==> src/rtl/biss_master_pkg.sv <==
`default_nettype none
// ============================================================================
// Module      : biss_master_pkg
// Description : Shared BiSS-C types and constants for the master and sniffer.
// Revision    : 1.0
// ============================================================================
package biss_master_pkg;

    typedef enum logic [3:0] {
        S_IDLE  = 4'd0,
        S_ACK   = 4'd1,
        S_START = 4'd2,
        S_CDS   = 4'd3,
        S_DATA  = 4'd4,
        S_STAT  = 4'd5,
        S_CRC   = 4'd6,
        S_TOUT  = 4'd7,
        S_DONE  = 4'd8,
        S_FAIL  = 4'd9
    } biss_state_t;

    localparam logic [6:0] CRC6_POLY      = 7'h43;
    localparam int         BITS_MAX       = 32;
    localparam int         CLK_PERIOD_MIN = 4;

    // Bits above nbits-1 replicate the received MSB.
    function automatic logic [31:0] sign_extend(input logic [31:0] value, input logic [5:0] nbits);
        logic [31:0] w_result;
        w_result = '0;
        for (int i = 0; i < 32; i++) begin
            w_result[i] = (i < int'(nbits)) ? value[i] : value[nbits - 6'd1];
        end
        return w_result;
    endfunction

endpackage
`default_nettype wire

==> src/rtl/biss_crc6.sv <==
`default_nettype none
// ============================================================================
// Module      : biss_crc6
// Description : Serial CRC6 (x^6+x+1), seed 0, one message bit per enable.
// Revision    : 1.0
// ============================================================================
module biss_crc6
    import biss_master_pkg::*;
(
    input  logic       clk,
    input  logic       rst,
    input  logic       i_clear,
    input  logic       i_en,
    input  logic       i_bit,
    output logic [5:0] o_crc
);

    logic [5:0] r_crc;
    logic       w_fb;

    assign w_fb = i_bit ^ r_crc[5];

    always_ff @(posedge clk) begin
        if (rst || i_clear) begin
            r_crc <= '0;
        end else if (i_en) begin
            r_crc <= {r_crc[4:0], 1'b0} ^ (w_fb ? CRC6_POLY[5:0] : 6'd0);
        end
    end

    assign o_crc = r_crc;

endmodule
`default_nettype wire

==> src/rtl/biss_master.sv <==
`default_nettype none
// ============================================================================
// Module      : biss_master
// Description : BiSS-C point-to-point master: drives MA, decodes position,
//               status and CRC6, publishes a sign-extended checked position.
// Revision    : 1.0
// ============================================================================
module biss_master
    import biss_master_pkg::*;
#(
    parameter int ACK_LIMIT     = 14,
    parameter int TIMEOUT_LIMIT = 4096
) (
    input  logic        clk_i,
    input  logic        reset_i,
    input  logic        trigger_i,
    input  logic [7:0]  BITS,
    input  logic [31:0] CLK_PERIOD,
    output logic        biss_sck_o,
    input  logic        biss_dat_i,
    output logic [31:0] posn_o,
    output logic        posn_valid_o,
    output logic        link_up_o,
    output logic        error_o,
    output logic        busy_o
);

    localparam int c_ack_w  = $clog2(ACK_LIMIT + 1);
    localparam int c_tout_w = $clog2(TIMEOUT_LIMIT + 1);

    biss_state_t         r_state;
    logic                r_dat_s1, r_dat_s2;
    logic [5:0]          r_bits;
    logic [31:0]         r_period, r_cnt;
    logic                r_sck, r_prime;
    logic [c_ack_w-1:0]  r_wait;
    logic [5:0]          r_bitcnt;
    logic [31:0]         r_shift;
    logic                r_ne;
    logic [5:0]          r_crc_rx;
    logic [c_tout_w-1:0] r_tout;
    logic [31:0]         r_posn;
    logic                r_posn_valid, r_link, r_error;

    logic [5:0]  w_bits_in;
    logic [31:0] w_period_in;
    logic        w_running, w_tick, w_sample, w_crc_clr, w_crc_en, w_crc_ok;
    logic [5:0]  w_crc;

    always_comb begin
        w_bits_in = BITS[5:0];
        if (BITS == 8'd0) begin
            w_bits_in = 6'd1;
        end else if (BITS > 8'(BITS_MAX)) begin
            w_bits_in = 6'(BITS_MAX);
        end
        w_period_in = CLK_PERIOD;
        if (CLK_PERIOD < 32'(CLK_PERIOD_MIN)) begin
            w_period_in = 32'(CLK_PERIOD_MIN);
        end
    end

    // The very first expiry only drops sck; samples land at the end of each high half.
    assign w_running = r_state inside {S_ACK, S_START, S_CDS, S_DATA, S_STAT, S_CRC};
    assign w_tick    = w_running && (r_cnt == 32'd0);
    assign w_sample  = w_tick && r_sck && !r_prime;
    assign w_crc_clr = (r_state == S_IDLE) && trigger_i;
    assign w_crc_en  = w_sample && ((r_state == S_DATA) || (r_state == S_STAT));
    assign w_crc_ok  = (r_crc_rx == ~w_crc);

    biss_crc6 u_crc6 (
        .clk     (clk_i),
        .rst     (reset_i),
        .i_clear (w_crc_clr),
        .i_en    (w_crc_en),
        .i_bit   (r_dat_s2),
        .o_crc   (w_crc)
    );

    always_ff @(posedge clk_i) begin
        if (reset_i) begin
            r_state      <= S_IDLE;
            r_dat_s1     <= 1'b1;
            r_dat_s2     <= 1'b1;
            r_bits       <= 6'd1;
            r_period     <= 32'(CLK_PERIOD_MIN);
            r_cnt        <= '0;
            r_sck        <= 1'b1;
            r_prime      <= 1'b0;
            r_wait       <= '0;
            r_bitcnt     <= '0;
            r_shift      <= '0;
            r_ne         <= 1'b0;
            r_crc_rx     <= '0;
            r_tout       <= '0;
            r_posn       <= '0;
            r_posn_valid <= 1'b0;
            r_link       <= 1'b0;
            r_error      <= 1'b0;
        end else begin
            r_dat_s1     <= biss_dat_i;
            r_dat_s2     <= r_dat_s1;
            r_posn_valid <= 1'b0;

            if (w_tick) begin
                r_cnt   <= r_period - 32'd1;
                r_sck   <= ~r_sck;
                r_prime <= 1'b0;
            end else if (w_running) begin
                r_cnt <= r_cnt - 32'd1;
            end

            // Later sck assignments below override the divider toggle.
            case (r_state)
                S_IDLE: begin
                    if (trigger_i) begin
                        r_bits   <= w_bits_in;
                        r_period <= w_period_in;
                        r_cnt    <= '0;
                        r_prime  <= 1'b1;
                        r_sck    <= 1'b1;
                        r_wait   <= '0;
                        r_bitcnt <= '0;
                        r_state  <= r_dat_s2 ? S_ACK : S_FAIL;
                    end
                end
                S_ACK: begin
                    if (w_sample) begin
                        if (!r_dat_s2) begin
                            r_state <= S_START;
                            r_wait  <= '0;
                        end else if (r_wait == c_ack_w'(ACK_LIMIT - 1)) begin
                            r_state <= S_FAIL;
                            r_sck   <= 1'b1;
                        end else begin
                            r_wait <= r_wait + 1'b1;
                        end
                    end
                end
                S_START: begin
                    if (w_sample) begin
                        if (r_dat_s2) begin
                            r_state <= S_CDS;
                        end else if (r_wait == c_ack_w'(ACK_LIMIT - 1)) begin
                            r_state <= S_FAIL;
                            r_sck   <= 1'b1;
                        end else begin
                            r_wait <= r_wait + 1'b1;
                        end
                    end
                end
                S_CDS: begin
                    if (w_sample) begin
                        r_state  <= S_DATA;
                        r_bitcnt <= '0;
                    end
                end
                S_DATA: begin
                    if (w_sample) begin
                        r_shift <= {r_shift[30:0], r_dat_s2};
                        if (r_bitcnt == r_bits - 6'd1) begin
                            r_bitcnt <= '0;
                            r_state  <= S_STAT;
                        end else begin
                            r_bitcnt <= r_bitcnt + 6'd1;
                        end
                    end
                end
                S_STAT: begin
                    if (w_sample) begin
                        if (r_bitcnt == 6'd0) begin
                            r_ne     <= r_dat_s2;
                            r_bitcnt <= 6'd1;
                        end else begin
                            r_bitcnt <= '0;
                            r_state  <= S_CRC;
                        end
                    end
                end
                S_CRC: begin
                    if (w_sample) begin
                        r_crc_rx <= {r_crc_rx[4:0], r_dat_s2};
                        if (r_bitcnt == 6'd5) begin
                            r_state <= S_TOUT;
                            r_sck   <= 1'b1;
                            r_tout  <= '0;
                        end else begin
                            r_bitcnt <= r_bitcnt + 6'd1;
                        end
                    end
                end
                S_TOUT: begin
                    if (r_dat_s2) begin
                        r_state <= S_DONE;
                    end else if (r_tout == c_tout_w'(TIMEOUT_LIMIT - 1)) begin
                        r_state <= S_FAIL;
                    end else begin
                        r_tout <= r_tout + 1'b1;
                    end
                end
                S_DONE: begin
                    if (w_crc_ok && r_ne) begin
                        r_posn       <= sign_extend(r_shift, r_bits);
                        r_posn_valid <= 1'b1;
                        r_link       <= 1'b1;
                        r_error      <= 1'b0;
                    end else begin
                        r_error <= 1'b1;
                    end
                    r_state <= S_IDLE;
                end
                S_FAIL: begin
                    r_sck   <= 1'b1;
                    r_error <= 1'b1;
                    r_link  <= 1'b0;
                    r_state <= S_IDLE;
                end
                default: r_state <= S_IDLE;
            endcase
        end
    end

    assign biss_sck_o   = r_sck;
    assign posn_o       = r_posn;
    assign posn_valid_o = r_posn_valid;
    assign link_up_o    = r_link;
    assign error_o      = r_error;
    assign busy_o       = (r_state != S_IDLE);

endmodule
`default_nettype wire

==> config.mk <==
export PLATFORM = ihp-sg13g2
export DESIGN_NAME = biss_master
export DESIGN_NICKNAME = d
export VERILOG_FILES = /design/src/rtl/biss_master_pkg.sv /design/src/rtl/biss_crc6.sv /design/src/rtl/biss_master.sv
export SDC_FILE = /design/constraint.sdc
export NUM_CORES = 1
export LEC_CHECK = 0
export BUFFER_PORTS_ARGS = -buffer_cell sg13g2_buf_2
export CORE_ASPECT_RATIO = 0.8
export CORE_MARGIN = 30
export CORE_UTILIZATION = 58
export CTS_CLUSTER_DIAMETER = 40
export DETAILED_ROUTE_END_ITERATION = 6
export GPL_TIMING_DRIVEN = 0
export PLACE_DENSITY = 0.81
export SLEW_MARGIN = 20
export SYNTH_ARGS = -nofsm -noshare
export SYNTH_HDL_FRONTEND = slang
export SYNTH_SLANG_ARGS = --single-unit
==> constraint.sdc <==
create_clock -name clk_i -period 2 [get_ports clk_i]
set_input_delay 0 -clock clk_i [delete_from_list [all_inputs] [get_ports clk_i]]
set_output_delay 0 -clock clk_i [all_outputs]
set_load 0.1 [all_outputs]
==> results of run 1 <==
-- kinds of logic (layout without fill, tap and decap cells) --
logic type / after synthesis / after routing / synth area share (%)
flip-flops: 181 / 181 / 46.1
AND/OR/NAND/NOR: 580 / 580 / 27.0
buffers and inverters: 133 / 393 / 5.83
XOR/XNOR: 53 / 53 / 4.00
AO/OA/AOI/OAI: 310 / 310 / 15.7
other: 1 / 181 / 0.0377
multiplexers: 11 / 11 / 1.35
-- layer usage --
| metal | global-route usage [%] | share of wire [%] | up-vias |
|---|---|---|---|
| Metal1 | - | - | 5215 |
| Metal2 | 24.9 | 48 | 4800 |
| Metal3 | 17.6 | 46 | 379 |
| Metal4 | 0.652 | 5.8 | 7 |
| Metal5 | 0 | 0.13 | - |
-- final cells by class --
cell class	count	share of cell area [%]
inverter	28	0.628
sequential	181	36.5
timing repair buffer	200	8.64
tie	181	5.41
buffer	105	4.00
clock buffer	49	6.20
clock inverter	11	0.247
multi-input combinational	954	38.3
-- repair_timing --
| item | CTS | global route |
|---|---|---|
| setup buffers | 2 | 10 |
| hold buffers | 42 | 0 |
| pin swaps | 2 | 4 |
| setup endpoints to repair | 74 | 125 |
| gates resized for setup | 15 | 24 |
| hold endpoints to repair | 41 | 0 |
-- placed cells by master (no fill, tap or decap), types with 7 or more instances in the layout --
master,n
nand2_1,208
dfrbpq_1,181
tiehi,181
a21oi_1,159
buf_2,125
buf_1,113
o21ai_1,94
nor2_1,61
nand3_1,55
nor3_1,46
dlygate4sd3_1,42
buf_8,40
inv_1,39
a21o_1,35
xnor2_1,34
nor2b_1,32
and2_1,30
nand2b_1,26
nor4_1,21
xor2_1,19
buf_4,18
buf_16,16
or2_1,14
and3_1,14
or3_1,13
nand4_1,13
nor4_2,11
a221oi_1,11
nor3_2,10
a22oi_1,10
mux2_1,8
or4_1,7
-- state kept, by name, summed over array words and instances, names as in the netlist --
name / flops
r_dat_s1: 1
biss_sck_o: 1
r_wait: 4
r_shift: 32
r_prime: 1
posn_valid_o: 1
error_o: 1
link_up_o: 1
u_crc6.o_crc: 6
r_tout: 13
r_bits: 6
r_state: 4
r_ne: 1
r_period: 32
r_crc_rx: 6
r_dat_s2: 1
posn_o: 32
r_bitcnt: 6
r_cnt: 32
-- worst paths after layout --
path	endpoint	start	depth (start not counted)	slack, ns
min	r_dat_s1$_SDFF_PP1_	biss_dat_i	3	0.16
max reg2reg	posn_o[23]$_SDFFE_PP0P_	r_bits[2]$_SDFFE_PP0P_	13	0.03
min reg2reg	r_tout[12]$_SDFFE_PP0P_	r_tout[12]$_SDFFE_PP0P_	2	0.27
max	posn_o[23]$_SDFFE_PP0P_	r_bits[2]$_SDFFE_PP0P_	13	0.03
-- power by group through the flow --
stage                     Combinational (mW)  Clock [mW]  Sequential [mW]
after floorplan                         2.42           0             5.77
after global placement                  3.15           0             5.78
after detailed placement                3.29           0             5.81
after CTS                               3.41        3.58             5.77
after global routing                    3.89        3.74             5.81
final                                   3.63        3.58             5.78
-- worst reg2reg max path: cells and delay by family (launching register included) --
kind / cells / stage delay (ns)
buf+inv: 8 / 1.07
compound gates: 5 / 0.60
flops: 1 / 0.17
==> results.cfg, run 1 <==
[synth]
netlist.top_cell.by_area = dfrbpq_1
synth-main-ff-cell = dfrbpq_1
most_repeated_cell_in_the_gate_level_netlist_after_synthesis = nand2_1
post_synth_main_area_contributors = dfrbpq_1, nand2_1, a21oi_1
synth_largest_type_area_fraction_pct = 46.1
synth.lib_cells_used.distinct = 36
synth.cell_area_um2 = 19300
synthesis.area_per_instance_um2 = 15.2
synth_seq_cells = 181
ys.warnings.count = 1
ys_seq_area_share_pct = 46.1
synth_top_cells_by_count = nand2_1, dfrbpq_1, a21oi_1, o21ai_1, nor2_1
syn_inst = 1269

[grt]
grt_pass1_vias = 10446
largest_net_degree_at_the_start_of_global_routing = 17
global_route.usage.total_pct = 10.6
number_of_antenna_violations_at_the_first_check_in_global_routing = 0
global_route.overflow_total = 0
wire_length_of_the_first_global_routing_pass_mm = 72.0

[sta]
hold_violations = 0
final-max-slew-violation-count = 0
tightestPinTransition_ns = 0.388
pins_over_their_fanout_limit = 1
maxSlewHeadroom_pct = 84.5
whs_ns = 0.159
fin_tns_setup_ns = 0
final_critical_path_setup_slack_ns = 0.0332
fin_skew_ns = 0.0138
setup_viol = 0
fmax_mhz = 508
finalCriticalPeriod_ns = 1.97
final.period_utilization_pct = 98.3

[clocking]
ctsHtreeMaxLevel = 5
cts.clk_slew.worst_paths_ns = 0.03
numCtsBuffers = 49
cts_tree = built
ctsLongestPathBuffers = 3
clk_latency_ns = 0.38
cts.sink_count = 181
root_cell_of_the_clock_tree = buf_8

[floorplanning]
rows = 43
die-width_um = 264
chipHeight_um = 223
die_area_um2 = 58800
floorplan.initialDensity_pct = 58.3
io_pins = 81
placeableCoreArea_um2 = 33000
tap_cells = 0

[setup_path]
required_ns = 2.25
path_common_cell = buf_4
crit_chain = buf_2, buf_1, buf_2, buf_2, o21ai_1, a21o_1, a21o_2, o21ai_1, buf_4, buf_4, buf_4, buf_4, o21ai_1
timing.critical_path.fanout_max = 8
worst_setup_path_end_kind = flop
delay_contributed_by_the_slowest_stage_of_the_critical_path_ns = 0.20
cp.arrival_ns = 2.22
critical-path-top-delay-family = buffers and inverters
timing.setup.critical_path_class = flop to flop
combined_buffer_and_inverter_count_along_the_critical_path = 8
crit_path_top_delay_cell = buf_1
critPathLaunchType = flop

[layout]
n_fill_cell = 1500
syn2layout_area_growth_pct = 26.0
final-seq-area_um2 = 8870
final_layout_size_suffix_gt1_share_pct = 13.5
layout.nets = 1744
post-route-util_pct = 73.5
multi_input_area_um2 = 9300
final_cell_count_no_fill = 1709
antenna_cells_inserted = 0
stdcell_area_um2 = 24300

[routing]
dr_wl_metal3_mm = 21.5
wl_metal4_mm = 2.72
first_iter_violations = 714
via_count = 10401
detail_route.vias_per_cell = 6.09
drt_drc_violations_left = 0
route.antenna.remaining_nets = 0
finalWirelength_mm = 47.0
route.detailed.wl_per_inst_um = 27.5
first_pass_iters = 5
detail_route.wirelength.metal2_mm = 22.7

[placed_design]
port_buffers = 79
gpl_congestion = 0.523
placed_cells = 1595
postPlaceCellArea_um2 = 21800
detailedPlace.worstSlack_ns = -0.444
dp_hpwl_mm = 35.7

[pwr]
power.sequential.fraction_pct = 44.5
cell_internal_pwr_mw = 9.29
post-layout-total-power_mw = 13.0
power.share.clock_pct = 27.6
switching_power_mw = 3.71
p_sw_share_pct = 28.5
pwr-share-comb_pct = 27.9
power.ir.vdd_worst_mv = 15.1
leakage_power_nw = 694
power.density_nw_per_um2 = 536

[outcome]
run_status = finished with violations
failed_checks = fanout limit

[run]
cap_viol_max_count = 0

[hold_path]
worstHoldPathType = input pin to flop
(Power assumes the default switching activity.)
==> run 2, diff against run 1 <==
--- a/config.mk
+++ b/config.mk
@@ -16,4 +16,5 @@
 export SLEW_MARGIN = 20
 export SYNTH_ARGS = -nofsm -noshare
 export SYNTH_HDL_FRONTEND = slang
+export SYNTH_HIERARCHICAL = 1
 export SYNTH_SLANG_ARGS = --single-unit
==> results.cfg, run 2 <==
[setup_path]
cp.arrival_ns = 2.20
crit_chain = buf_4, buf_2, nand3_1, nor4_2, buf_2, buf_2, nand2_2, a221oi_1, buf_2, buf_2, buf_4, a21o_1
required_ns = 2.25
combined_buffer_and_inverter_count_along_the_critical_path = 7
path_common_cell = buf_2
critical-path-top-delay-family = buffers and inverters
timing.critical_path.fanout_max = 8
worst_setup_path_end_kind = flop
worst_r2r_path_depth = 12
r2r_start = r_state[3]$_SDFFE_PP0P_
delay_contributed_by_the_slowest_stage_of_the_critical_path_ns = 0.23
timing.rr.end = posn_o[28]$_SDFFE_PP0P_
reg2reg_slack_ns = 0.05
critPathLaunchType = flop
timing.setup.critical_path_class = flop to flop
crit_path_top_delay_cell = dfrbpq_1

[grt]
global_route.usage.total_pct = 10.4
grt_pass1_vias = 10807
global_route.overflow_total = 0
number_of_antenna_violations_at_the_first_check_in_global_routing = 0
largest_net_degree_at_the_start_of_global_routing = 17
wire_length_of_the_first_global_routing_pass_mm = 74.8

[synth]
synth.lib_cells_used.distinct = 41
netlist.top_cell.by_area = dfrbpq_1
ys.warnings.count = 4
synthesis.area_per_instance_um2 = 15.5
post_synth_main_area_contributors = dfrbpq_1, nand2_1, a21oi_1
syn_inst = 1293
synth.cell_area_um2 = 20000
most_repeated_cell_in_the_gate_level_netlist_after_synthesis = nand2_1
synth-main-ff-cell = dfrbpq_1
synth_seq_cells = 181
synth_largest_type_area_fraction_pct = 44.3
ys_seq_area_share_pct = 44.3
synth_top_cells_by_count = nand2_1, dfrbpq_1, a21oi_1, buf_1, o21ai_1

[routing]
via_count = 10783
drt_drc_violations_left = 0
route.antenna.remaining_nets = 0
first_iter_violations = 776
route.detailed.wl_per_inst_um = 28.2
finalWirelength_mm = 49.0
detail_route.vias_per_cell = 6.20
first_pass_iters = 5

[sta]
hold_violations = 0
fmax_mhz = 513
pins_over_their_fanout_limit = 1
final-max-slew-violation-count = 0
final.period_utilization_pct = 97.4
setup_viol = 0
final_critical_path_setup_slack_ns = 0.0520
finalCriticalPeriod_ns = 1.95
tightestPinTransition_ns = 0.550
grt_setup_unrepaired = true
fin_tns_setup_ns = 0
maxSlewHeadroom_pct = 78.1
fin_skew_ns = 0.00995

[floorplanning]
chipHeight_um = 226
floorplan.initialDensity_pct = 59.5
placeableCoreArea_um2 = 33600
die-width_um = 268
tap_cells = 0
io_pins = 81
rows = 43
die_area_um2 = 60500

[clocking]
cts.clk_slew.worst_paths_ns = 0.03
clk_latency_ns = 0.38
ctsLongestPathBuffers = 3
cts_tree = built
numCtsBuffers = 49
ctsHtreeMaxLevel = 5
cts.sink_count = 181
root_cell_of_the_clock_tree = buf_8

[pwr]
cell_internal_pwr_mw = 9.32
power.ir.vdd_worst_mv = 12.7
p_sw_share_pct = 28.6
power.sequential.fraction_pct = 44.0
leakage_power_nw = 696
power.share.clock_pct = 27.7
switching_power_mw = 3.73
power.density_nw_per_um2 = 521
pwr-share-comb_pct = 28.3

[placed_design]
detailedPlace.worstSlack_ns = -0.306
placed_cells = 1627
port_buffers = 80
dp_hpwl_mm = 36.4
gpl_congestion = 0.540

[layout]
final_layout_size_suffix_gt1_share_pct = 16.0
antenna_cells_inserted = 0
n_fill_cell = 1495
syn2layout_area_growth_pct = 25.2
layout.nets = 1774
most-common-layout-cells = nand2_1, dfrbpq_1, tiehi
final_common_cell = nand2_1
final_cell_count_no_fill = 1739

[outcome]
failed_checks = fanout limit
run_status = finished with violations

[hold_path]
min-delay-start = BITS[5]
worstHoldPathType = input pin to flop
hold_end = r_bits[5]$_SDFFE_PP0P_
worstHoldPathCells = 5

[run]
cap_viol_max_count = 0
run 2: cell types whose count changed after synthesis, moves of 11 or more:
cell | previous run | this run
a21oi_1 | 159 | 124
a21oi_2 | 0 | 31
a221oi_1 | 11 | 26
buf_1 | 56 | 74
buf_4 | 14 | 3
nand2_1 | 209 | 190
nand2_2 | 3 | 30
nand3_1 | 55 | 44
nand3b_1 | 6 | 29
o21ai_1 | 94 | 59
run 2: logic make-up (layout without fill, tap and decap cells):
group	Yosys count	count (layout)	synth area share (%)
other	2	181	0.0726
buffers and inverters	151	418	6.14
AOI/OAI and AO/OA	287	287	15.4
and+or+nand+nor	603	603	28.3
xor gates and xnor gates	47	47	3.41
muxes	22	22	2.40
DFF	181	181	44.3
run 2: worst max path at each step:
stage,start,endpoint,slack [ns],cells after the start
floorplan,r_state[1]$_SDFFE_PP0P_,r_shift[18]$_SDFFE_PP0P_,0.41,10
global placement,r_state[1]$_SDFFE_PP0P_,r_shift[25]$_SDFFE_PP0P_,0.11,10
detailed placement,r_state[3]$_SDFFE_PP0P_,posn_o[30]$_SDFFE_PP0P_,-0.31,12
CTS,r_bits[1]$_SDFFE_PP0P_,posn_o[25]$_SDFFE_PP0P_,0.008,12
global route,r_state[2]$_SDFFE_PP0P_,r_period[0]$_SDFFE_PP0P_,-0.02,15
finish,r_state[3]$_SDFFE_PP0P_,posn_o[28]$_SDFFE_PP0P_,0.05,12
run 2: layer usage:
layer   routed length (um)  track usage, %  share of wire [%]
Metal2               23400            24.2                 48
Metal3               23000            17.8                 47
Metal4                2430           0.441                5.0
Metal5                  91               0               0.19
run 2: layout make-up:
| cell class | count | area [um2] | share of cell area [%] |
|---|---|---|---|
| flip-flops and latches | 181 | 8870 | 35.4 |
| tie cells | 181 | 1310 | 5.25 |
| inverters | 37 | 203 | 0.812 |
| plain buffers | 114 | 1030 | 4.12 |
| repair buffers | 207 | 2110 | 8.44 |
| clock inverters | 11 | 59.9 | 0.239 |
| clock buffers | 49 | 1500 | 6.01 |
| multi-input cells | 959 | 9940 | 39.7 |
run 2: power by group through the flow:
stage	registers [mW]	logic, mW	clock network (mW)
floorplan	5.73	2.53	0
global placement	5.75	3.22	0
detailed placement	5.77	3.45	0
CTS	5.73	3.58	3.61
global route	5.77	3.99	3.79
finish	5.74	3.70	3.61
run 2: tightest hold or removal path, stage by stage:
cell	delay (ns)
buf_2	0.05
nor3_1	0.11
nor2_1	0.08
a21oi_1	0.04
nor2_1	0.04
run 2: what timing repair did:
item	CTS	global route
pin swaps	3	4
setup buffers	3	6
hold buffers	44	0
hold endpoints to repair	44	0
endpoints found under the setup margin	77	97
resized for setup	15	15
run 2: per-stage QoR:
step	power, mW	util (%)	hold WS (ns)	area, um2
after global placement	8.97	65.5	0.179	22000
after CTS	12.9	74.2	0.00612	24900
after global routing	13.5	74.4	0.0474	25000
final	13.1	74.4	0.0118	25000
after detailed placement	9.23	67.1	0.178	22600
after floorplan	8.26	-	0.105	21300
==> run 3, diff against run 2 <==
--- a/config.mk
+++ b/config.mk
@@ -13,6 +13,8 @@
 export DETAILED_ROUTE_END_ITERATION = 6
 export GPL_TIMING_DRIVEN = 0
 export PLACE_DENSITY = 0.81
+export RECOVER_POWER = 25
+export SKIP_LAST_GASP = 1
 export SLEW_MARGIN = 20
 export SYNTH_ARGS = -nofsm -noshare
 export SYNTH_HDL_FRONTEND = slang
==> results.cfg, run 3 (synthesized netlist as in run 2, its figures left out) <==
[run]
cap_viol_max_count = 0

[layout]
layout.nets = 1774
syn2layout_area_growth_pct = 24.7
final_layout_size_suffix_gt1_share_pct = 13.7
final_common_cell = nand2_1
antenna_cells_inserted = 0
post-route-util_pct = 74.2
final_cell_count_no_fill = 1739
most-common-layout-cells = nand2_1, dfrbpq_1, tiehi
n_fill_cell = 1509

[pwr]
power.share.clock_pct = 27.8
pwr-share-comb_pct = 28.2
switching_power_mw = 3.71
power.ir.vdd_worst_mv = 12.6
power.sequential.fraction_pct = 44.1
cell_internal_pwr_mw = 9.30
leakage_power_nw = 697
power.density_nw_per_um2 = 522
post-layout-total-power_mw = 13.0
p_sw_share_pct = 28.5

[placed_design]
placed_cells = 1627
gpl_congestion = 0.540
port_buffers = 80
dp_hpwl_mm = 36.4
detailedPlace.worstSlack_ns = -0.306

[grt]
wire_length_of_the_first_global_routing_pass_mm = 74.8
number_of_antenna_violations_at_the_first_check_in_global_routing = 0
grt_pass1_vias = 10807
global_route.usage.total_pct = 10.4
global_route.overflow_total = 0
largest_net_degree_at_the_start_of_global_routing = 17

[sta]
maxSlewHeadroom_pct = 77.8
final_critical_path_setup_slack_ns = 0.0303
hold_violations = 0
final.period_utilization_pct = 98.5
pins_over_their_fanout_limit = 1
finalCriticalPeriod_ns = 1.97
fmax_mhz = 508
grt_setup_unrepaired = true
setup_viol = 0
final-max-slew-violation-count = 0
tightestPinTransition_ns = 0.557
fin_skew_ns = 0.0115
fin_tns_setup_ns = 0

[floorplanning]
tap_cells = 0
placeableCoreArea_um2 = 33600
die-width_um = 268
io_pins = 81
floorplan.initialDensity_pct = 59.5
die_area_um2 = 60500
chipHeight_um = 226
rows = 43

[setup_path]
worst_setup_path_end_kind = flop
delay_contributed_by_the_slowest_stage_of_the_critical_path_ns = 0.26
critPathLaunchType = flop
crit_path_top_delay_cell = buf_1
cp.arrival_ns = 2.23
crit_chain = buf_2, buf_1, buf_1, buf_1, nor3_1, or3_1, a221oi_1, buf_2, buf_2, buf_4, a21o_1
reg2reg_slack_ns = 0.03
required_ns = 2.26
timing.setup.critical_path_class = flop to flop
timing.critical_path.fanout_max = 8
worst_r2r_path_depth = 11
r2r_start = r_bits[2]$_SDFFE_PP0P_
timing.rr.end = posn_o[28]$_SDFFE_PP0P_

[clocking]
cts.sink_count = 181
ctsLongestPathBuffers = 3
cts_tree = built
cts.clk_slew.worst_paths_ns = 0.03
ctsHtreeMaxLevel = 5
numCtsBuffers = 49
clk_latency_ns = 0.38
root_cell_of_the_clock_tree = buf_8

[routing]
route.antenna.remaining_nets = 0
first_pass_iters = 5
finalWirelength_mm = 48.9
first_iter_violations = 779
route.detailed.wl_per_inst_um = 28.1
via_count = 10813
detail_route.vias_per_cell = 6.22
drt_drc_violations_left = 0

[hold_path]
worstHoldPathType = input pin to flop
min-delay-start = BITS[5]
hold_end = r_bits[5]$_SDFFE_PP0P_
worstHoldPathCells = 5

[outcome]
failed_checks = fanout limit
run_status = finished with violations
[run 3: through the flow]
step	area (um2)	hold WS [ns]
2_1_floorplan	21300	0.105
3_3_place_gp	22000	0.179
3_5_place_dp	22600	0.178
4_1_cts	24900	0.00612
5_1_grt	24900	0.0474
6_report	24900	0.0110
[run 3: repair_timing]
action                                  in CTS  in global routing
hold endpoints to repair                    44                  0
gates resized for setup                     15                 14
pin swaps                                    3                  4
setup buffers                                3                  6
hold buffers                                44                  0
endpoints found under the setup margin      77                 97
[run 3: worst max-delay path, delay by kind of cell (launching register included)]
family	cells	cell delay, ns
buffers and inverters	7	1.16
and+or+nand+nor	2	0.27
AOI/OAI and AO/OA	2	0.26
DFF	1	0.17
[run 3: layout make-up]
type	instances	area, um2	share of cell area, %
plain buffers	114	1010	4.06
clock buffers	49	1500	6.03
clock inverters	11	59.9	0.240
inverters	37	203	0.815
multi-input cells	959	9930	39.8
flip-flops and latches	181	8870	35.6
tie cells	181	1310	5.27
repair buffers	207	2050	8.21
[run 3: worst max-delay path by stage]
stage                                 start                  endpoint  slack (ns)
finish               r_bits[2]$_SDFFE_PP0P_   posn_o[28]$_SDFFE_PP0P_        0.03
global route        r_state[2]$_SDFFE_PP0P_  r_period[0]$_SDFFE_PP0P_       -0.04
CTS                  r_bits[1]$_SDFFE_PP0P_   posn_o[25]$_SDFFE_PP0P_       0.008
detailed placement  r_state[3]$_SDFFE_PP0P_   posn_o[30]$_SDFFE_PP0P_       -0.31
global placement    r_state[1]$_SDFFE_PP0P_  r_shift[25]$_SDFFE_PP0P_        0.11
floorplan           r_state[1]$_SDFFE_PP0P_  r_shift[18]$_SDFFE_PP0P_        0.41
[run 3: routing by layer]
metal   track usage (%)  vias up  share of wire [%]  wire length [um]
Metal5                0        -               0.12                60
Metal1                -     5345                  -                 -
Metal3             17.8      421                 47             23000
Metal2             24.2     5033                 48             23500
Metal4            0.441       14                4.7              2290
[run 3: power by group through the flow]
stage / Clock [mW] / Sequential (mW) / Combinational, mW
floorplan: 0 / 5.73 / 2.53
global placement: 0 / 5.75 / 3.22
detailed placement: 0 / 5.77 / 3.45
CTS: 3.61 / 5.73 / 3.58
global route: 3.79 / 5.76 / 3.96
finish: 3.61 / 5.74 / 3.67
